This design was run with modified .lib files in place of the original ASAP7 PDK's. Gate delays, capacitances and power were changed (see the excerpt below), so these are not the results of the original ASAP7. The PDK's .lef, .gds and wire RC files are unchanged.

**src/rtl/alu_exec_stage.sv**
```systemverilog
// alu_exec_stage: registered RISC-V execute stage.
// It computes the ALU result and flags for one operation and hands them downstream
// through a valid/ready handshake. A two-entry skid buffer (OUT + SKID) sits behind the
// handshake, so in_ready depends only on the stage state and never on out_ready.
// Ports:
//   clk, rst                 clock; asynchronous active-low reset
//   in_valid / in_ready      upstream handshake
//   SrcA, SrcB, ALUControl   operands and 3-bit ALU operation code
//   in_rd                    destination tag, carried through unchanged
//   out_valid / out_ready    downstream handshake
//   Result, Zero, Negative, Carry, Overflow, Illegal, out_rd   registered outputs
//   op_count                 count of completed output handshakes, wraps at 2^32
module alu_exec_stage #(
  parameter int unsigned WIDTH = 32,
  parameter int unsigned TAGW  = 5
) (
  input  logic             clk,
  input  logic             rst,
  input  logic             in_valid,
  output logic             in_ready,
  input  logic [WIDTH-1:0] SrcA,
  input  logic [WIDTH-1:0] SrcB,
  input  logic [2:0]       ALUControl,
  input  logic [TAGW-1:0]  in_rd,
  output logic             out_valid,
  input  logic             out_ready,
  output logic [WIDTH-1:0] Result,
  output logic             Zero,
  output logic             Negative,
  output logic             Carry,
  output logic             Overflow,
  output logic             Illegal,
  output logic [TAGW-1:0]  out_rd,
  output logic [31:0]      op_count
);

  typedef struct packed {
    logic [WIDTH-1:0] result;
    logic             zero;
    logic             negative;
    logic             carry;
    logic             overflow;
    logic             illegal;
    logic [TAGW-1:0]  rd;
  } entry_t;

  typedef enum logic [1:0] {StEmpty, StOne, StFull} state_e;

  state_e      r_state;
  state_e      w_state_next;
  entry_t      r_out;
  entry_t      r_skid;
  entry_t      w_new;
  logic [31:0] r_op_count;

  logic             w_in_fire;
  logic             w_out_fire;
  logic             w_load_out;
  logic             w_out_from_skid;
  logic             w_load_skid;
  logic             w_is_sub;
  logic [WIDTH-1:0] w_b_op;
  logic [WIDTH:0]   w_sum;
  logic             w_slt;

  // Shared adder: subtraction is A + ~B + 1, so its carry-out means A >= B unsigned.
  assign w_is_sub = (ALUControl == 3'b001);
  assign w_b_op   = w_is_sub ? ~SrcB : SrcB;
  assign w_sum    = {1'b0, SrcA} + {1'b0, w_b_op} + {{WIDTH{1'b0}}, w_is_sub};
  assign w_slt    = $signed(SrcA) < $signed(SrcB);

  always_comb begin
    w_new    = '0;
    w_new.rd = in_rd;
    case (ALUControl)
      3'b000: begin
        w_new.result   = w_sum[WIDTH-1:0];
        w_new.carry    = w_sum[WIDTH];
        w_new.overflow = (SrcA[WIDTH-1] == SrcB[WIDTH-1]) &&
                         (w_sum[WIDTH-1] != SrcA[WIDTH-1]);
      end
      3'b001: begin
        w_new.result   = w_sum[WIDTH-1:0];
        w_new.carry    = w_sum[WIDTH];
        w_new.overflow = (SrcA[WIDTH-1] != SrcB[WIDTH-1]) &&
                         (w_sum[WIDTH-1] != SrcA[WIDTH-1]);
      end
      3'b010:  w_new.result = SrcA & SrcB;
      3'b011:  w_new.result = SrcA | SrcB;
      3'b101:  w_new.result = {{(WIDTH-1){1'b0}}, w_slt};
      default: w_new.illegal = 1'b1;
    endcase
    w_new.zero     = (w_new.result == '0);
    w_new.negative = w_new.result[WIDTH-1];
  end

  assign in_ready   = (r_state != StFull);
  assign out_valid  = (r_state != StEmpty);
  assign w_in_fire  = in_valid & in_ready;
  assign w_out_fire = out_valid & out_ready;

  always_comb begin
    w_state_next    = r_state;
    w_load_out      = 1'b0;
    w_out_from_skid = 1'b0;
    w_load_skid     = 1'b0;
    case (r_state)
      StEmpty: begin
        if (w_in_fire) begin
          w_load_out   = 1'b1;
          w_state_next = StOne;
        end
      end
      StOne: begin
        if (w_in_fire && w_out_fire) begin
          w_load_out = 1'b1;
        end else if (w_in_fire) begin
          w_load_skid  = 1'b1;
          w_state_next = StFull;
        end else if (w_out_fire) begin
          w_state_next = StEmpty;
        end
      end
      StFull: begin
        if (w_out_fire) begin
          w_load_out      = 1'b1;
          w_out_from_skid = 1'b1;
          w_state_next    = StOne;
        end
      end
      default: w_state_next = StEmpty;
    endcase
  end

  always_ff @(posedge clk or negedge rst) begin
    if (!rst) begin
      r_state    <= StEmpty;
      r_out      <= '0;
      r_skid     <= '0;
      r_op_count <= '0;
    end else begin
      r_state <= w_state_next;
      if (w_load_out) r_out <= w_out_from_skid ? r_skid : w_new;
      if (w_load_skid) r_skid <= w_new;
      if (w_out_fire) r_op_count <= r_op_count + 32'd1;
    end
  end

  assign Result   = r_out.result;
  assign Zero     = r_out.zero;
  assign Negative = r_out.negative;
  assign Carry    = r_out.carry;
  assign Overflow = r_out.overflow;
  assign Illegal  = r_out.illegal;
  assign out_rd   = r_out.rd;
  assign op_count = r_op_count;

endmodule

```
**config.mk**
```make
export PLATFORM = asap7
export DESIGN_NAME = alu_exec_stage
export DESIGN_NICKNAME = d
export VERILOG_FILES = /design/src/rtl/alu_exec_stage.sv
export SDC_FILE = /design/constraint.sdc
export NUM_CORES = 1
export LEC_CHECK = 0
export ABC_AREA = 0
export BUFFER_PORTS_ARGS = -buffer_cell BUFx2_ASAP7_75t_R
export CORE_MARGIN = 2
export CORE_UTILIZATION = 45
export CORNER = WC
export CTS_CLUSTER_DIAMETER = 8
export CTS_CLUSTER_SIZE = 28
export DETAILED_ROUTE_END_ITERATION = 7
export PLACE_DENSITY = 0.66
export SKIP_CTS_REPAIR_TIMING = 1
export SLEW_MARGIN = 10
export SYNTH_ARGS = -nofsm -noshare
export SYNTH_HDL_FRONTEND = slang
export SYNTH_SLANG_ARGS = --single-unit
export WC_NLDM_LIB_FILES = /design/modified/asap7sc7p5t_AO_RVT_SS_nldm_211120.lib /design/modified/asap7sc7p5t_INVBUF_RVT_SS_nldm_220122.lib /design/modified/asap7sc7p5t_OA_RVT_SS_nldm_211120.lib /design/modified/asap7sc7p5t_SIMPLE_RVT_SS_nldm_211120.lib /design/modified/asap7sc7p5t_SEQ_RVT_SS_nldm_220123.lib
```
**constraint.sdc**
```tcl
# times in ps, capacitances in fF
create_clock -name clk -period 1440 [get_ports clk]
set_input_delay 216 -clock clk [delete_from_list [all_inputs] [get_ports clk]]
set_output_delay 216 -clock clk [all_outputs]
set_load 2 [all_outputs]
```
**asap7_excerpts/config.mk**
```make
# Some lines of asap7/config.mk
# A value set with ?= is a default, which the design's own settings replace.
export DONT_USE_CELLS          = *x1p*_ASAP7* *xp*_ASAP7*
export DONT_USE_CELLS          += SDF* ICG*
export PLACE_DENSITY ?= 0.60
export MIN_ROUTING_LAYER       ?= M2
export MIN_CLK_ROUTING_LAYER   ?= M4
export MAX_ROUTING_LAYER       ?= M7
```
**asap7_excerpts/tech.lef**
```lef
# Some lines of asap7/lef/asap7_tech_1x_201209.lef
LAYER M1
  TYPE ROUTING ;
  DIRECTION VERTICAL ;
  PITCH 0.036 ;
  WIDTH 0.018 ;
END M1
LAYER M2
  TYPE ROUTING ;
  DIRECTION HORIZONTAL ;
  WIDTH 0.018 ;
  PITCH 0.045 0.036 ;
END M2
LAYER M3
  TYPE ROUTING ;
  DIRECTION VERTICAL ;
  PITCH 0.036 ;
  WIDTH 0.018 ;
END M3
LAYER M4
  TYPE ROUTING ;
  DIRECTION HORIZONTAL ;
  PITCH 0.048 ;
  WIDTH 0.024 ;
END M4
LAYER M5
  TYPE ROUTING ;
  DIRECTION VERTICAL ;
  PITCH 0.048 ;
  WIDTH 0.024 ;
END M5
LAYER M6
  TYPE ROUTING ;
  DIRECTION HORIZONTAL ;
  PITCH 0.064 ;
  WIDTH 0.032 ;
END M6
LAYER M7
  TYPE ROUTING ;
  DIRECTION VERTICAL ;
  PITCH 0.064 ;
  WIDTH 0.032 ;
  TYPE ROUTING ;
  DIRECTION VERTICAL ;
END M7
# Some lines of asap7/lef/asap7sc7p5t_28_R_1x_220121a.lef
SITE asap7sc7p5t
  CLASS CORE ;
  SIZE 0.054 BY 0.270 ;
END asap7sc7p5t
```
**asap7_excerpts/setRC.tcl**
```tcl
# Some lines of asap7/setRC.tcl
# kohm/um and fF/um, for estimates until the routed wires are extracted.
set_layer_rc -layer M2 -resistance 4.62311E-02 -capacitance 1.84542E-01
set_layer_rc -layer M3 -resistance 3.63251E-02 -capacitance 1.53955E-01
set_layer_rc -layer M4 -resistance 2.03083E-02 -capacitance 1.89434E-01
set_layer_rc -layer M5 -resistance 1.93005E-02 -capacitance 1.71593E-01
set_layer_rc -layer M6 -resistance 1.18619E-02 -capacitance 1.76146E-01
set_layer_rc -layer M7 -resistance 1.25311E-02 -capacitance 1.47030E-01
set_wire_rc -signal -resistance 3.23151E-02 -capacitance 1.73323E-01
set_wire_rc -clock -resistance 5.13971E-02 -capacitance 1.44549E-01
```
**asap7_excerpts/modified/cells.lib**
```liberty
/* Modified .lib (not the original ASAP7 values) */
/* Excerpt of the modified library that the flow read. Cells: for some kinds of gate, the type with
   the most total area after synthesis (run 1). It also covers part of the worst setup path after
   synthesis (run 1). Delay tables are given for some arcs of that path, cut to the rows and columns
   near its slews and loads. Where several tables fit an arc's edges, the slowest sets its delay;
   tables that set no delay on this path are left out. The other tables are samples, cut to their
   first index points. All files have the units and conditions of the first. Everything else is left
   out. */
/* /design/modified/asap7sc7p5t_AO_RVT_SS_nldm_211120.lib (modified) */
library (asap7sc7p5t_AO_RVT_SS_nldm_211120) {
  delay_model : table_lookup;
  capacitive_load_unit (1,ff);
  leakage_power_unit : "1pW";
  time_unit : "1ps";
  voltage_unit : "1V";
  nom_voltage : 0.63;
  lu_table_template (delay_template_7x7_x1) {
    variable_1 : input_net_transition;
    variable_2 : total_output_net_capacitance;
  }
  power_lut_template (power_template_7x7_x1) {
    variable_1 : input_transition_time;
    variable_2 : total_output_net_capacitance;
  }
  cell (AO21x1_ASAP7_75t_R) {
    area : 0.08748;
    leakage_power () {
      value : 1595.57;
    }
    pin (Y) {
      direction : output;
      function : "(A1 * A2) + (B)";
      internal_power () {
        related_pin : "B";
        when : "(!A1 * !A2)";
        rise_power (power_template_7x7_x1) {
          index_1 ("5, 10");
          index_2 ("0.72, 1.44");
          values ( \
            "0.0949525, 0.0980674", \
            "0.0922021, 0.0954375" \
          );
        }
      }
    }
    pin (A1) {
      direction : input;
      capacitance : 0.571102;
    }
    pin (A2) {
      direction : input;
      capacitance : 0.58636;
    }
    pin (B) {
      direction : input;
      capacitance : 0.587347;
    }
  }
  cell (AO221x1_ASAP7_75t_R) {
    area : 0.1458;
    pin (Y) {
      direction : output;
      function : "(A1 * A2) + (B1 * B2) + (C)";
      timing () {
        related_pin : "B2";
        timing_sense : positive_unate;
        timing_type : combinational;
        when : "(A1 * !A2 * B1 * !C)";
        cell_rise (delay_template_7x7_x1) {
          index_1 ("20, 40, 80, 160, 320");
          index_2 ("1.44, 2.88");
          values ( \
            "43.3583, 53.6985", \
            "48.3548, 58.6947", \
            "56.7655, 67.3414", \
            "69.4101, 80.2483", \
            "88.2298, 99.5941" \
          );
        }
      }
    }
    pin (A1) {
      direction : input;
      capacitance : 0.485242;
    }
    pin (A2) {
      direction : input;
      capacitance : 0.449181;
    }
    pin (B1) {
      direction : input;
      capacitance : 0.536858;
    }
    pin (B2) {
      direction : input;
      capacitance : 0.500678;
    }
    pin (C) {
      direction : input;
      capacitance : 0.497163;
    }
  }
}
/* /design/modified/asap7sc7p5t_INVBUF_RVT_SS_nldm_220122.lib (modified) */
library (asap7sc7p5t_INVBUF_RVT_SS_nldm_211120) {
  lu_table_template (delay_template_7x7_x1) {
    variable_1 : input_net_transition;
    variable_2 : total_output_net_capacitance;
  }
  cell (BUFx2_ASAP7_75t_R) {
    area : 0.0729;
    leakage_power () {
      value : 2602.54;
    }
    pin (Y) {
      direction : output;
      function : "A";
    }
    pin (A) {
      direction : input;
      capacitance : 0.460915;
    }
  }
  cell (BUFx3_ASAP7_75t_R) {
    area : 0.08748;
    pin (Y) {
      direction : output;
      function : "A";
      timing () {
        related_pin : "A";
        timing_sense : positive_unate;
        timing_type : combinational;
        cell_fall (delay_template_7x7_x1) {
          index_1 ("5, 10, 20");
          index_2 ("1.44, 2.88");
          values ( \
            "34.2506, 38.8996", \
            "36.4762, 41.1495", \
            "41.5192, 46.1973" \
          );
        }
      }
    }
    pin (A) {
      direction : input;
      capacitance : 0.534813;
    }
  }
  cell (INVx1_ASAP7_75t_R) {
    area : 0.04374;
    leakage_power () {
      value : 820.303;
    }
    pin (Y) {
      direction : output;
      function : "!A";
      timing () {
        related_pin : "A";
        timing_sense : negative_unate;
        timing_type : combinational;
        cell_rise (delay_template_7x7_x1) {
          index_1 ("20, 40");
          index_2 ("2.88, 5.76");
          values ( \
            "26.9704, 43.8871", \
            "33.9533, 50.9191" \
          );
        }
      }
    }
    pin (A) {
      direction : input;
      capacitance : 0.723457;
    }
  }
}
/* /design/modified/asap7sc7p5t_OA_RVT_SS_nldm_211120.lib (modified) */
library (asap7sc7p5t_OA_RVT_SS_nldm_211120) {
  lu_table_template (delay_template_7x7_x1) {
    variable_1 : input_net_transition;
    variable_2 : total_output_net_capacitance;
  }
  cell (OA21x2_ASAP7_75t_R) {
    area : 0.10206;
    leakage_power () {
      value : 1597.24;
    }
    pin (Y) {
      direction : output;
      function : "(A1 * B) + (A2 * B)";
    }
    pin (A1) {
      direction : input;
      capacitance : 0.507875;
    }
    pin (A2) {
      direction : input;
      capacitance : 0.537495;
    }
    pin (B) {
      direction : input;
      capacitance : 0.526292;
    }
  }
  cell (OA33x2_ASAP7_75t_R) {
    area : 0.1458;
    pin (Y) {
      direction : output;
      function : "(A1 * B1) + (A1 * B2) + (A1 * B3) + (A2 * B1) + (A2 * B2) + (A2 * B3) + (A3 * B1) + (A3 * B2) + (A3 * B3)";
      timing () {
        related_pin : "B2";
        timing_sense : positive_unate;
        timing_type : combinational;
        when : "(A1 * !A2 * !A3 * !B1 * !B3)";
        cell_rise (delay_template_7x7_x1) {
          index_1 ("20, 40, 80, 160");
          index_2 ("1.44, 2.88, 5.76");
          values ( \
            "42.4581, 48.9007, 59.9377", \
            "49.9069, 56.2897, 67.2157", \
            "62.1882, 68.6864, 79.76", \
            "79.4039, 86.2139, 97.4376" \
          );
        }
      }
    }
    pin (A1) {
      direction : input;
      capacitance : 0.470715;
    }
    pin (A2) {
      direction : input;
      capacitance : 0.44281;
    }
    pin (A3) {
      direction : input;
      capacitance : 0.50391;
    }
    pin (B1) {
      direction : input;
      capacitance : 0.502261;
    }
    pin (B2) {
      direction : input;
      capacitance : 0.482731;
    }
    pin (B3) {
      direction : input;
      capacitance : 0.537846;
    }
  }
}
/* /design/modified/asap7sc7p5t_SIMPLE_RVT_SS_nldm_211120.lib (modified) */
library (asap7sc7p5t_SIMPLE_RVT_SS_nldm_211120) {
  lu_table_template (delay_template_7x7_x1) {
    variable_1 : input_net_transition;
    variable_2 : total_output_net_capacitance;
  }
  power_lut_template (power_template_7x7_x1) {
    variable_1 : input_transition_time;
    variable_2 : total_output_net_capacitance;
  }
  cell (AND2x2_ASAP7_75t_R) {
    area : 0.08748;
    leakage_power () {
      value : 3207.01;
    }
    pin (Y) {
      direction : output;
      function : "(A * B)";
      timing () {
        related_pin : "B";
        timing_sense : positive_unate;
        timing_type : combinational;
        cell_rise (delay_template_7x7_x1) {
          index_1 ("20, 40");
          index_2 ("1.44, 2.88");
          values ( \
            "23.9896, 28.1261", \
            "28.5828, 32.7025" \
          );
        }
      }
    }
    pin (A) {
      direction : input;
      capacitance : 0.393796;
    }
    pin (B) {
      direction : input;
      capacitance : 0.431541;
    }
  }
  cell (FAx1_ASAP7_75t_R) {
    area : 0.20412;
    pin (CON) {
      direction : output;
      function : "(!A * !B) + (!A * !CI) + (!B * !CI)";
      timing () {
        related_pin : "B";
        timing_sense : negative_unate;
        timing_type : combinational;
        when : "(!A * CI)";
        cell_rise (delay_template_7x7_x1) {
          index_1 ("5, 10, 20");
          index_2 ("0.72, 1.44, 2.88");
          values ( \
            "34.0179, 44.2277, 64.1868", \
            "35.2353, 45.4774, 65.5468", \
            "38.0927, 48.4299, 68.8851" \
          );
        }
      }
    }
    pin (SN) {
      direction : output;
      function : "(A * B * !CI) + (A * !B * CI) + (!A * B * CI) + (!A * !B * !CI)";
    }
    pin (A) {
      direction : input;
      capacitance : 1.49646;
    }
    pin (B) {
      direction : input;
      capacitance : 1.6374;
    }
    pin (CI) {
      direction : input;
      capacitance : 1.24253;
    }
  }
  cell (MAJx2_ASAP7_75t_R) {
    area : 0.13122;
    leakage_power () {
      value : 1991.08;
    }
    pin (Y) {
      direction : output;
      function : "(A * B) + (A * C) + (B * C)";
    }
    pin (A) {
      direction : input;
      capacitance : 0.494733;
    }
    pin (B) {
      direction : input;
      capacitance : 0.931145;
    }
    pin (C) {
      direction : input;
      capacitance : 0.785533;
    }
  }
  cell (NAND2x1_ASAP7_75t_R) {
    area : 0.08748;
    leakage_power () {
      value : 775.124;
    }
    pin (Y) {
      direction : output;
      function : "(!A) + (!B)";
      timing () {
        related_pin : "A";
        timing_sense : negative_unate;
        timing_type : combinational;
        cell_rise (delay_template_7x7_x1) {
          index_1 ("5, 10");
          index_2 ("0.72, 1.44");
          values ( \
            "15.5491, 20.4795", \
            "17.257, 22.2298" \
          );
        }
      }
    }
    pin (A) {
      direction : input;
      capacitance : 1.22087;
    }
    pin (B) {
      direction : input;
      capacitance : 1.22027;
    }
  }
  cell (NOR2x1_ASAP7_75t_R) {
    area : 0.08748;
    leakage_power () {
      value : 879.144;
    }
    pin (Y) {
      direction : output;
      function : "(!A * !B)";
      timing () {
        related_pin : "A";
        timing_sense : negative_unate;
        timing_type : combinational;
        cell_rise (delay_template_7x7_x1) {
          index_1 ("5, 10");
          index_2 ("0.72, 1.44");
          values ( \
            "13.5264, 18.037", \
            "15.1095, 19.6536" \
          );
        }
      }
    }
    pin (A) {
      direction : input;
      capacitance : 0.977813;
    }
    pin (B) {
      direction : input;
      capacitance : 0.99388;
    }
  }
  cell (OR3x1_ASAP7_75t_R) {
    area : 0.08748;
    leakage_power () {
      value : 913.322;
    }
    pin (Y) {
      direction : output;
      function : "(A) + (B) + (C)";
      timing () {
        related_pin : "A";
        timing_sense : positive_unate;
        timing_type : combinational;
        cell_rise (delay_template_7x7_x1) {
          index_1 ("5, 10");
          index_2 ("0.72, 1.44, 2.88");
          values ( \
            "17.1332, 21.4737, 29.7909", \
            "18.6864, 23.0482, 31.4046" \
          );
        }
      }
    }
    pin (A) {
      direction : input;
      capacitance : 0.7359;
    }
    pin (B) {
      direction : input;
      capacitance : 0.68461;
    }
    pin (C) {
      direction : input;
      capacitance : 0.685308;
    }
  }
  cell (TIEHIx1_ASAP7_75t_R) {
    area : 0.04374;
    leakage_power () {
      value : 0.857675;
    }
    pin (H) {
      direction : output;
      function : "1";
    }
  }
  cell (XNOR2x2_ASAP7_75t_R) {
    area : 0.16038;
    leakage_power () {
      value : 4198.35;
    }
    pin (Y) {
      direction : output;
      function : "(A * B) + (!A * !B)";
      timing () {
        related_pin : "B";
        timing_sense : negative_unate;
        timing_type : combinational;
        when : "!A";
        cell_fall (delay_template_7x7_x1) {
          index_1 ("20, 40, 80, 160");
          index_2 ("1.44, 2.88, 5.76");
          values ( \
            "54.273, 59.703, 68.4759", \
            "59.5244, 64.9634, 73.728", \
            "67.0202, 72.4278, 81.1905", \
            "78.359, 83.7698, 92.5001" \
          );
        }
      }
      internal_power () {
        related_pin : "B";
        when : "!A";
        rise_power (power_template_7x7_x1) {
          index_1 ("5, 10");
          index_2 ("1.44, 2.88");
          values ( \
            "0.576904, 0.585135", \
            "0.571625, 0.579682" \
          );
        }
      }
    }
    pin (A) {
      direction : input;
      capacitance : 1.04654;
    }
    pin (B) {
      direction : input;
      capacitance : 0.996198;
    }
  }
}
/* /design/modified/asap7sc7p5t_SEQ_RVT_SS_nldm_220123.lib (modified) */
library (asap7sc7p5t_SEQ_RVT_SS_nldm_220123) {
  lu_table_template (delay_template_7x7) {
    variable_1 : input_net_transition;
    variable_2 : total_output_net_capacitance;
  }
  power_lut_template (passive_power_template_7x1) {
    variable_1 : input_transition_time;
  }
  cell (DFFASRHQNx1_ASAP7_75t_R) {
    area : 0.37908;
    leakage_power () {
      value : 3844.21;
    }
    pin (QN) {
      direction : output;
      function : "IQN";
      timing () {
        related_pin : "CLK";
        timing_sense : non_unate;
        timing_type : rising_edge;
        cell_rise (delay_template_7x7) {
          index_1 ("5, 10, 20");
          index_2 ("0.72, 1.44");
          values ( \
            "101.051, 111.946", \
            "103.519, 114.434", \
            "108.502, 119.427" \
          );
        }
      }
    }
    pin (CLK) {
      direction : input;
      capacitance : 0.438322;
      internal_power () {
        when : "(!D * !RESETN * !SETN * !QN)";
        rise_power (passive_power_template_7x1) {
          index_1 ("5, 10, 20");
          values ( \
            "0.305666, 0.303402, 0.299817" \
          );
        }
      }
    }
    pin (D) {
      direction : input;
      capacitance : 0.533089;
    }
    pin (RESETN) {
      direction : input;
      capacitance : 0.711065;
    }
    pin (SETN) {
      direction : input;
      capacitance : 1.03667;
    }
    ff (IQN,IQNN) {
      clear : "!SETN";
      clocked_on : "CLK";
      next_state : "!D";
      preset : "!RESETN";
    }
  }
}
```
(results with the modified .lib)
# == Word-level counts from Yosys, hierarchy flattened ==
# Cells that the tools add are included.
# classes
n_eq_ne,14
magnitude_cmp,1
reduce_logical,10
addsub,3
bitwise,5
n_mux,18
# ops
cell,n
case mux 32 bit (4 select lines),1
two-way mux 42 bit,1
adder 32 x 32 -> 33 bit,1
adder 33 x 1 -> 33 bit,1
adder 32 x 1 -> 32 bit (second input constant),1
AND 32 bit,1
logical NOT 32 bit,1
< comparator 32 bit,1
two-way mux 32 bit,1
NOT 32 bit,1
OR 32 bit,1
two-way mux 2 bit,5
!= test 2 bit (second input constant),4
two-way mux 1 bit,7
equality test 3 x 2 -> 1 bit (second input constant),2
case mux 2 bit (3 select lines),1
OR reduction 5 bit,1
case mux 2 bit (2 select lines),1
AND reduction 4 bit,1
equality test 3 x 1 -> 1 bit (second input constant),1
equality test 3 bit (second input constant),1
logical AND 1 bit,3
logical NOT 3 bit,1
!= test 3 bit (second input constant),1
9 further kinds,11
# word_totals
output_inout_bits,76
inputBits,76
wordCells,67
ff_bits,118

# == Depth between registers and ports, before layout ==
# Gate-level depths: netlist (run 1).
# depth
depth_word,8
depth_mapped,19
ltp_nobuf,15

# == Least setup slack after synthesis (run 1) ==
# No wires, ideal clock.
# synth_path
path_type,input port to flip-flop
startpoint,in ALUControl[2]
endpoint,reg r_out (netlist bit Zero)
required_time_ps,1393.3
n_path_buf,4
stages,18
setup_slack_ps,317.7
setup_ps,46.7
t_arrival_ps,1075.6
cell_sequence,BUFx3 INVx1 AND3x1 BUFx6f BUFx3 BUFx3 XNOR2x2 FAx1 AO221x1 AO21x1 AO221x1 AO221x1 OA33x2 AND2x2 AND5x1 AND3x1 AND4x1 AO31x2
# synth_between
elab_chain_len,7
word_cells_on_any_way,12
cone_classes,add/sub (2); eq/ne (4); mux (3); reduce/logical (3)
# synth_lines
element,line_no,source
"start, declared",23,"input logic [2:0] ALUControl,"
equality test 3 x 1 -> 1 bit,"67, 75",
two-way mux 32 bit,68,assign w_b_op = w_is_sub ? ~SrcB : SrcB;
adder 32 x 32 -> 33 bit,69,"assign w_sum = {1'b0, SrcA} + {1'b0, w_b_op} + {{WIDTH{1'b0}}, w_is_sub};"
adder 33 x 1 -> 33 bit,69,
case mux 32 bit (4 select lines) *,75,case (ALUControl)
logical NOT 32 bit *,93,w_new.zero = (w_new.result == '0);
two-way mux 42 bit *,143,if (w_load_out) r_out <= w_out_from_skid ? r_skid : w_new;
"end signal, assigned",143,
"end, declared",51,entry_t r_out;
# Every way passes the cells marked *; elsewhere a longest branch is shown, timed or not.
# A chain may end at the register's enable or synchronous reset.

# == Final worst setup path (run 1) ==
# layout_path
startpoint,in ALUControl[1]
endpoint,reg r_skid[41] (netlist bit)
# layout_between
elab_chain_len,5
word_cells_on_any_way,10
cone_classes,add/sub (2); eq/ne (4); mux (2); reduce/logical (2)
# layout_lines
element,line_no,source
equality test 3 x 1 -> 1 bit,"67, 75",
two-way mux 32 bit,68,
adder 32 x 32 -> 33 bit,69,
adder 33 x 1 -> 33 bit,69,
case mux 32 bit (4 select lines) *,75,
"end signal, assigned",144,if (w_load_skid) r_skid <= w_new;
"end, declared",52,entry_t r_skid;
# Marks and branches as above.

# == Use of the excerpt's cells after synthesis (run 1) ==
# synth_cell_usage
lib_cell,n,area_um2
DFFASRHQNx1,116,43.973
XNOR2x2,100,16.038
AO21x1,152,13.297
AND2x2,87,7.611
MAJx2,50,6.561
BUFx2,85,6.196
INVx1,139,6.080
OA21x2,56,5.715
NAND2x1,53,4.636
NOR2x1,46,4.024
OR3x1,39,3.412
AO221x1,11,1.604
BUFx3,8,0.700
FAx1,1,0.204
OA33x2,1,0.146
TIEHIx1,1,0.044
types not in the excerpt (25),309,40.051
all cells,1254,160.293

# == Slew, load and delay along the worst setup path after synthesis (run 1) ==
# No wires, ideal clock.
# synth_path_start
path_type,input port to flip-flop
port_arrival_ps,216.0
# synth_arcs
lib_cell,arc,edge_in_out,input_transition_ps,output_load_fF,arc_delay_ps,t_out_ps
BUFx3,A->Y,fall->fall,0.0,2.40,35.1,251.1
INVx1,A->Y,fall->rise,21.8,3.02,28.4,279.6
AND3x1,C->Y,rise->rise,43.7,1.02,32.3,311.8
BUFx6f,A->Y,rise->rise,18.1,8.14,44.0,355.9
BUFx3,A->Y,rise->rise,35.1,9.95,71.5,427.4
BUFx3,A->Y,rise->rise,73.2,8.27,80.2,507.7
XNOR2x2,B->Y,rise->fall,63.8,1.64,64.7,572.4
FAx1,B->CON,fall->rise,19.4,2.35,61.1,633.5
AO221x1,B2->Y,rise->rise,105.7,2.02,65.1,698.6
AO21x1,A1->Y,rise->rise,40.3,3.56,52.5,751.1
AO221x1,B2->Y,rise->rise,57.2,2.08,56.6,807.7
AO221x1,B2->Y,rise->rise,40.0,2.64,57.0,864.7
OA33x2,B2->Y,rise->rise,47.5,1.65,53.2,917.9
AND2x2,B->Y,rise->rise,24.5,0.42,22.1,940.0
AND5x1,A->Y,rise->rise,9.2,0.45,36.7,976.6
AND3x1,C->Y,rise->rise,15.9,0.46,25.2,1001.8
AND4x1,D->Y,rise->rise,12.3,2.09,41.2,1043.1
AO31x2,A3->Y,rise->rise,30.5,0.53,32.6,1075.6
# synth_path_end
t_arrival_ps,1075.6
required_time_ps,1393.3
setup_slack_ps,317.7

(results with the modified .lib)
==> run metrics, run 1 <==
Worst Slack Setup Final between 300 and 400 ps; Seq/Total Area, Yosys 27.43%; Initial DRC Count between 400 and 500; pwr dens around 2200 nW/µm²; Final Critical Period around 1100 ps; M3 wire length between 1.5 and 2 mm; NetSw 0.1247 mW; Final Non-Filler Cells around 1.6k; fin util around half; Setup Viol. Count Final 0; DRT antenna net count 0; skew final ~11 ps; Ant. Diodes 0; FMAX just over 0.9 GHz; Reg power frac between 30 and 40%; initial core utilization 45.79%; final net count between 1.5k and 2k; complex-gate fraction of the synthesized area between 20% and 30%; fraction of layout instances using a drive strength above 1 39.31%; DRT Wirelength about 3.9 mm; hold_ws 48.86 ps; status complete, no violations; worst slack, placed around 210 ps; Simple-Gate Fraction of Synth Area between 20% and 30%; CTS H-Tree Depth 4; CTS Sinks about 120; Synth warnings 1; Internal approximately 0.27 mW; Syn Std Cell Area 160.3 µm²; DRC 0; Tcrit/Tclk final 74.20%; final setup TNS 0 ps; Synth Instances ~1.3k; slew margin rel. 23.31%; Clk pwr share a little under a fifth; CTS Buffer Depth 2; I/O pin cnt 152; Worst Max-Slew Pin Slew about 250 ps; Synth Flop Type DFFASRHQNx1; port bufs around 150; Die W around 23 µm; Via density 7.681; largest net degree at the start of global routing 53; part of the power in combinational logic between 40% and 50%; Distinct cells, synth 41; RSZ-0062 raised after global routing no; Worst Hold Class in -> async; Root Driver BUFx4; Final GP Congestion approximately 0.63; crit path kind in -> reg; fraction of the mapped netlist area in adder cells under 10%; Global Route Usage Sum between 8 and 9%; height of the die roughly 23 µm; core area about 350 µm²; DRT M2 WL roughly 1.6 mm; CP max FO 34; fraction of registers with async set/reset 100.0%; Clk pin slew, worst setup/hold paths approximately 30 ps; Req. time, crit path roughly 1500 ps; first-pass GRT wire length 5.965 mm; largest family of logic cells by synthesized area compound AO/OA/AOI/OAI gates; latest clock arrival within the worst-skew pair 171 ps; Inst Count DP about 1.6k; crit start category primary input; area grow syn2layout 11.95%; maximum vdd drop between 700 and 800 µV; CP startpoint ALUControl[1]; synthesis-stage register bit count 116; max cap viols 0; GRT overflow 0; TritonRoute pass-1 iters 3; vias between 10k and 15k; Rows approximately 70; dpl hpwl a little over 3 mm; CP endpoint kind flop; WL/cell around 2.4 µm; CTS tree done; vias in the first global route around 11k; worst r2r src op_count[0]$_DFFE_PN0P_; xor and xnor area share after synthesis ~11%; die area 523.2 µm²; switching part of the total between 30% and 40%; DR WL M4 around 380 µm; Final Max Slew Viols 0; Layout fillers around 1.9k; Hold Vio Cnt, Final 0; TritonCTS buffer count 17; Worst EP arrival around 1200 ps; mean post-synth cell area roughly 0.13 µm²; LEAKAGE 1816 nW
==> worst max-delay path, cell delays in order <==
cell and delay (ps):
BUFx3 73, INVx2 120, AND3x1 113, BUFx6f 119, XNOR2x2 92, AND2x2 37, AO21x1 48, OA21x2 44
AO21x1 38, AO21x1 60, OR4x1 59, OA21x2 30, AO21x1 32, AO21x1 52, AOI21x1 26
==> cell type report <==
| cell class | instances | area, µm² | share of cell area [%] |
|---|---|---|---|
| Clock buffer | 26 | 4.680 | 2.608 |
| Clock inverter | 6 | 0.3937 | 0.2194 |
| Inverter | 139 | 6.109 | 3.404 |
| Multi-Input combinational cell | 903 | 103.0 | 57.40 |
| Sequential cell | 116 | 43.97 | 24.50 |
| Tap cell | 138 | 4.024 | 2.242 |
| Tie cell | 116 | 5.074 | 2.827 |
| Timing Repair Buffer | 162 | 12.19 | 6.792 |
==> cell families after synthesis <==
logic type	count (synthesis)
other cells	1
flops	116
simple gates	352
compound gates	388
buf+inv	234
xor+xnor	112
fa+ha+maj	51
==> flip-flops by register name, indices dropped and copies added (netlist names) <==
signal	cells
r_skid	41
Result	32
op_count	32
out_rd	5
r_state	2
Carry	1
Illegal	1
Overflow	1
Zero	1
==> through the flow <==
stage          power (mW)  instance area (µm²)
5_1_grt            0.4131                179.5
6_report           0.3996                179.5
3_5_place_dp       0.3281                174.4
2_1_floorplan      0.2975                165.3
4_1_cts            0.4018                179.5
3_3_place_gp       0.3268                174.4
==> synth_stat cells, types with 3 or more instances <==
| library cell | count | area share (%) |
|---|---|---|
| AO21x1 | 152 | 8.3 |
| INVx1 | 139 | 3.8 |
| DFFASRHQNx1 | 116 | 27 |
| XNOR2x2 | 100 | 10 |
| AND2x2 | 87 | 4.7 |
| BUFx2 | 85 | 3.9 |
| OA21x2 | 56 | 3.6 |
| NAND2x1 | 53 | 2.9 |
| MAJx2 | 50 | 4.1 |
| NOR2x1 | 46 | 2.5 |
| OR3x1 | 39 | 2.1 |
| AND3x1 | 37 | 2.0 |
| OAI22x1 | 34 | 3.1 |
| AND4x1 | 31 | 2.0 |
| OAI21x1 | 30 | 2.2 |
| OR2x2 | 27 | 1.5 |
| AO32x1 | 17 | 1.2 |
| OA211x2 | 14 | 1.0 |
| OA31x2 | 13 | 1.8 |
| AOI21x1 | 12 | 0.87 |
| AO221x1 | 11 | 1.0 |
| XOR2x2 | 11 | 1.1 |
| AO22x1 | 10 | 0.82 |
| OR4x1 | 10 | 0.64 |
| AO31x2 | 9 | 1.3 |
| BUFx3 | 8 | 0.44 |
| NOR3x1 | 8 | 0.80 |
| AND5x1 | 7 | 0.51 |
| OA22x2 | 7 | 0.64 |
| AOI221x1 | 6 | 0.76 |
| AOI22x1 | 6 | 0.55 |
| AO211x2 | 5 | 0.73 |
| AOI211x1 | 4 | 0.44 |
| NAND3x1 | 4 | 0.40 |
| OR5x1 | 3 | 0.22 |
==> layout by cell type, fill, tap and decap left out, drive strengths merged, types with 13 or more instances in the layout <==
cell type / instances
BUF: 188
AO21: 152
INV: 145
DFFASRHQN: 116
TIEHI: 116
XNOR2: 101
AND2: 87
OA21: 56
NAND2: 53
MAJ: 50
NOR2: 46
OR3: 39
AND3: 37
OAI22: 34
AND4: 31
OAI21: 30
OR2: 27
AO32: 17
OA211: 14
OA31: 13
==> routing by layer <==
metal | global-route usage (%) | share of wire, % | up-vias
M1 | - | - | 4635
M2 | 21.05 | 41 | 6871
M3 | 16.67 | 47 | 738
M4 | 2.600 | 9.8 | 91
M5 | 1.822 | 2.6 | 0
M6 | 0 | 0 | 0
M7 | 0 | 0 | -
==> power groups by stage <==
| stage | Combinational, mW | Sequential [mW] | Clock [mW] |
|---|---|---|---|
| floorplan | 0.140 | 0.157 | 0 |
| detailed placement | 0.168 | 0.160 | 0 |
| CTS | 0.169 | 0.157 | 0.0755 |
| finish | 0.168 | 0.157 | 0.0742 |
| global placement | 0.168 | 0.159 | 0 |
| global route | 0.176 | 0.159 | 0.0780 |
==> path summary, 6_finish.rpt <==
path / endpoint / slack [ps] / depth (start not counted)
worst max-delay path: r_skid[41]$_DFFE_PN0P_ / 372 / 15
max in group asynchronous: r_skid[16]$_DFFE_PN0P_ / 1139 / 2
worst min register to register: r_skid[12]$_DFFE_PN0P_ / 106 / 1
worst max register to register: op_count[31]$_DFFE_PN0P_ / 535 / 13
worst min-delay path: op_count[31]$_DFFE_PN0P_ / 49 / 1
min in group clk: r_skid[2]$_DFFE_PN0P_ / 80 / 2
No activity file was read; power rests on OpenSTA's default activity.
==> run 2, diff against run 1 <==
PLACE_DENSITY = 0.68   (was 0.66)
clock period = 890 ps   (was 1440 ps; I/O delays follow)
(results with the modified .lib)
==> run 2 against run 1 <==
  * Wire length increased by 2.0%
  * Final cell count increased by 5.2%
  * Hold slack got worse by 24 ps
  * Total power increased by 66%
  * First-iteration DRC count decreased by 24%
  * Flip-flop and latch count unchanged
  * Register-to-register slack got worse by 500 ps
  * Clock skew decreased by 0.40 ps
  * Setup slack got worse by 340 ps
  * Non-clock buffer count increased by 84
  * Utilization increased by 2.4 points
  * Critical endpoint is now op_count[19]$_DFFE_PN0P_
==> run metrics, run 2 (synthesis gave the netlist of run 1 again) <==
CTS tree done; Global Route Usage Sum a little under 9%; number of buffers and inverters on the critical path 1; CP max FO 7; slew margin rel. 21.69%; most common cell after layout, fill and taps aside BUFx2; Worst EP arrival slightly below 1000 ps; dpl hpwl about 3.2 mm; CP cell instances OR3x1 -> OR5x1 -> OR3x1 -> OR2x2 -> OR3x1 -> OR2x2 -> OR3x1 -> BUFx3 -> OR3x1 -> OR3x1 -> OR3x1 -> XNOR2x2; most frequent CP cell OR3x1; die area about 520 µm²; port bufs 151; Tcrit/Tclk final 95.90%; DR WL M4 between 300 and 400 µm; initial core utilization a little under half; Worst Hold Path Cells 3; Final Non-Filler Cells around 1.7k; CP endpoint kind flop; largest net degree at the start of global routing 60; max FFs per register 41; Inst Count DP approximately 1.7k; status complete, no violations; Final Critical Period around 850 ps; I/O pin cnt 152; CTS H-Tree Depth 4; max cap viols 0; Layout fillers 1926; fraction of layout instances using a drive strength above 1 42.65%; largest reg by FF count r_skid; Critical Path Stages 12; Reg2Reg Depth 12; worst slack, placed -8.067 ps; Rows 69; skew final between 10 and 15 ps; GRT overflow 0; hold_ws 24.68 ps; Max stage delay on crit path 143 ps; Clk pin slew, worst setup/hold paths 31 ps; Die W between 20 and 25 µm; vias in the first global route roughly 11k; Setup Viol. Count Final 0; Hold Vio Cnt, Final 0; Worst Hold Class in -> reg; first-pass GRT wire length 6.086 mm; WL/cell 2.342 µm; DRC 0; latest clock arrival within the worst-skew pair between 150 and 200 ps; area of the multi-input gates 103.0 µm²; M3 wire length between 1.5 and 2 mm; Root Driver BUFx4; height of the die around 23 µm; TritonCTS buffer count 17; Worst Max-Slew Pin Slew between 200 and 300 ps; Worst Slack Setup Final about 37 ps; CTS Buffer Depth 2; most frequent cells in the layout BUFx2 (155), AO21x1 (151), INVx1 (137); maximum vdd drop approximately 1500 µV; final instance area ~190 µm²; core area 350.1 µm²; crit start category flop; DRT M2 WL 1.581 mm; Final GP Congestion between 0.6 and 0.7; Initial DRC Count ~330; DRT antenna net count 0; area grow syn2layout 17.24%; slowest stage cell, crit path DFFASRHQNx1; LEAKAGE 2058 nW; vias about 13k; Final Max Slew Viols 0; RSZ-0062 raised after global routing no; kind of cell adding the most delay to the critical path simple AND/OR/NAND/NOR gates; Ant. Diodes 0; DRT Wirelength slightly below 4 mm; Post-DP Area ~180 µm²; crit path kind reg -> reg; CTS Sinks approximately 120; sequential cell area ~44 µm²; Via density about 7.6; pwr dens between 3000 and 4000 nW/µm²; Req. time, crit path about 1000 ps; FMAX roughly 1.2 GHz; final net count 1616; TritonRoute pass-1 iters 4
[run 2: final timing paths]
path / start / slack (ps) / to
hold / removal: out_ready / 25 / r_state[1]$_DFFE_PN0P_
min in group asynchronous: rst / 30 / op_count[25]$_DFFE_PN0P_
max in group asynchronous: rst / 622 / out_rd[2]$_DFFE_PN0P_
setup reg to reg: op_count[1]$_DFFE_PN0P_ / 37 / op_count[19]$_DFFE_PN0P_
hold reg to reg: r_skid[12]$_DFFE_PN0P_ / 110 / r_skid[12]$_DFFE_PN0P_
setup / recovery: op_count[1]$_DFFE_PN0P_ / 37 / op_count[19]$_DFFE_PN0P_
[run 2: power breakdown]
part | total, mW | switching (mW) | internal, mW
clock network | 0.127 | 0.0549 | 0.0724
registers | 0.253 | 0.0306 | 0.222
logic | 0.285 | 0.126 | 0.157
total | 0.665 | 0.211 | 0.452
[run 2: metal layers]
layer	track usage, %	vias up	share of wire [%]
M1	-	4802	-
M7	0	-	0
M5	1.799	2	2.3
M3	17.39	795	48
M6	0	0	0
M2	21.24	7111	40
M4	2.315	89	9.7
[run 2: through the flow]
| stage | setup TNS [ps] | util (%) | power, mW |
|---|---|---|---|
| floorplan | -147.5 | - | 0.4810 |
| global placement | -24.34 | 51.99 | 0.5392 |
| detailed placement | -20.38 | 51.99 | 0.5417 |
| CTS | 0 | 53.51 | 0.6678 |
| global route | 0 | 53.68 | 0.6873 |
| finish | 0 | 53.68 | 0.6652 |
[run 2: tightest hold or removal path, stage by stage]
cell	delay, ps
BUFx2	29
BUFx3	44
NOR2x1	20
[run 2: final cells by class]
cell class | count | area share (%)
multi-input combinational | 903 | 54.82
clock inverter | 11 | 0.4733
inverter | 139 | 3.274
clock buffer | 21 | 2.351
tap | 138 | 2.141
timing repair buffer | 246 | 10.84
tie | 116 | 2.700
sequential | 116 | 23.40
==> run 3, diff against run 2 <==
BUFFER_PORTS_ARGS = -buffer_cell BUFx3_ASAP7_75t_R   (was -buffer_cell BUFx2_ASAP7_75t_R)
GPL_TIMING_DRIVEN = 0   (was unset)
(results with the modified .lib)
==> run 3 against run 2 <==
  * Largest power group unchanged
  * Sequential share of layout area is 0.10 points higher
  * Fmax shrank 2.7%
  * Non-clock buffer count down 21
  * Final area shrank 0.43%
  * Setup slack got worse by 24 ps
  * Die area unchanged
  * Sequential power is essentially flat
  * Clock power about the same
  * Final cell count down 1.2%
  * Count of clock-buffer cells in the layout decreased by 1
  * Global-route usage rose by 0.39 points
==> run metrics, run 3 (synthesis gave the netlist of run 1 again) <==
Post-DP Area 180.7 µm²; max FFs per register 41; Final Max Slew Viols 0; slowest stage cell, crit path DFFASRHQNx1; FMAX roughly 1.1 GHz; WL/cell between 2 and 2.5 µm; TritonRoute pass-1 iters 4; Worst Max-Slew Pin Slew between 150 and 200 ps; final instance area ~190 µm²; TritonCTS buffer count 17; Setup Viol. Count Final 0; largest reg by FF count r_skid; Hold Vio Cnt, Final 0; Clk pin slew, worst setup/hold paths between 30 and 40 ps; die area roughly 520 µm²; crit start category flop; CP max FO 7; max cap viols 0; CTS Buffer Depth 2; CTS H-Tree Depth 4; height of the die roughly 23 µm; fraction of layout instances using a drive strength above 1 a little over two fifths; Final Critical Period about 900 ps; Worst Slack Setup Final approximately 13 ps; Via density 7.625; CP cell instances OR3x1 -> OR5x1 -> OR3x1 -> OR2x2 -> OR3x1 -> OR2x2 -> OR3x2 -> OR3x1 -> OR2x2 -> OR3x1 -> OR3x1 -> OR3x1 -> XNOR2x1; CTS tree done; vias around 13k; I/O pin cnt around 150; slew margin rel. between 50 and 60%; DRC 0; status complete, no violations; CP endpoint kind flop; port bufs between 100 and 150; Tcrit/Tclk final 98.58%; pwr dens around 3600 nW/µm²; most common cell after layout, fill and taps aside AO21x1; crit path kind reg -> reg; area grow syn2layout 16.73%; DRT antenna net count 0; dpl hpwl ~3.4 mm; Rows 69; CTS Sinks between 100 and 150; worst slack, placed -166.5 ps; LEAKAGE 2061 nW; largest net degree at the start of global routing 51; maximum vdd drop 1332 µV; core area ~350 µm²; Root Driver BUFx4; most frequent CP cell OR3x1; Initial DRC Count approximately 290; Worst Hold Class in -> reg; DRT Wirelength around 4.2 mm; Final GP Congestion approximately 0.61; Ant. Diodes 0; GRT overflow 0; skew final about 11 ps; first-pass GRT wire length 6.244 mm; Die W 22.87 µm; initial core utilization between 40 and 50%; Max stage delay on crit path about 150 ps; most frequent cells in the layout AO21x1 (151), INVx1 (138), BUFx3 (125); Global Route Usage Sum 9.192%; fin util between 50% and 60%; Worst EP arrival approximately 1000 ps; vias in the first global route around 11k; Req. time, crit path roughly 1000 ps; final net count approximately 1.6k; latest clock arrival within the worst-skew pair ~170 ps
==> run 3: cell count changes in the layout (fill, tap and decap cells not counted), moves of 3 or more <==
cell    delta
BUFx3     +53
BUFx6f    -16
INVx3      -3
INVx4      +5
BUFx2     -64
==> run 3: path summary, 6_finish.rpt <==
| path | slack (ps) | endpoint | from | cells past startpoint |
|---|---|---|---|---|
| worst min-delay path | 23 | r_state[1]$_DFFE_PN0P_ | out_ready | 3 |
| worst max register to register | 13 | op_count[31]$_DFFE_PN0P_ | op_count[0]$_DFFE_PN0P_ | 13 |
| worst min register to register | 110 | r_skid[12]$_DFFE_PN0P_ | r_skid[12]$_DFFE_PN0P_ | 1 |
| worst max-delay path | 13 | op_count[31]$_DFFE_PN0P_ | op_count[0]$_DFFE_PN0P_ | 13 |
| max in group asynchronous | 714 | Result[14]$_DFFE_PN0P_ | rst | 4 |
| min in group asynchronous | 26 | op_count[24]$_DFFE_PN0P_ | rst | 3 |
==> run 3: report_power, final <==
part | internal, mW | total, mW | switching, mW
registers | 0.222 | 0.254 | 0.0311
logic | 0.160 | 0.287 | 0.126
clock network | 0.0688 | 0.125 | 0.0562
==> run 3: worst max-delay path, delay by kind of cell, from the launching register on <==
| family | cells | cell delay [ps] |
|---|---|---|
| flip-flops | 1 | 149 |
| XOR/XNOR | 1 | 19 |
| AND/OR/NAND/NOR | 12 | 666 |
==> run 3: per-layer routing <==
layer	wire, µm	track usage [%]	up-vias	part of all wire, %
M1	-	-	4759	-
M5	91	1.618	2	2.2
M2	1611	21.63	7117	39
M3	2047	18.87	762	49
M6	0	0	0	0
M4	399	2.337	86	9.6
M7	0	0	-	0
==> run 3: area by class of cell <==
class	count	area (µm²)
Sequential cell	116	43.97
Multi-Input combinational cell	903	103.1
Clock buffer	20	4.155
Tap cell	138	4.024
Timing Repair Buffer	130	12.00
Buffer	95	7.727
Clock inverter	12	0.9623
Fill cell	1925	163.0
Tie cell	116	5.074
Inverter	139	6.138
==> run 3: metrics by stage <==
step / setup TNS (ps) / hold WS (ps) / std cells / power [mW]
6_report: 0 / 22.81 / 1669 / 0.6660
4_1_cts: -7.020 / -43.68 / 1654 / 0.6652
3_5_place_dp: -1139 / 109.3 / 1622 / 0.5418
3_3_place_gp: -1072 / 105.5 / 1620 / 0.5392
5_1_grt: -3.309 / 13.62 / 1669 / 0.6871
2_1_floorplan: -147.5 / 95.65 / 1369 / 0.4810
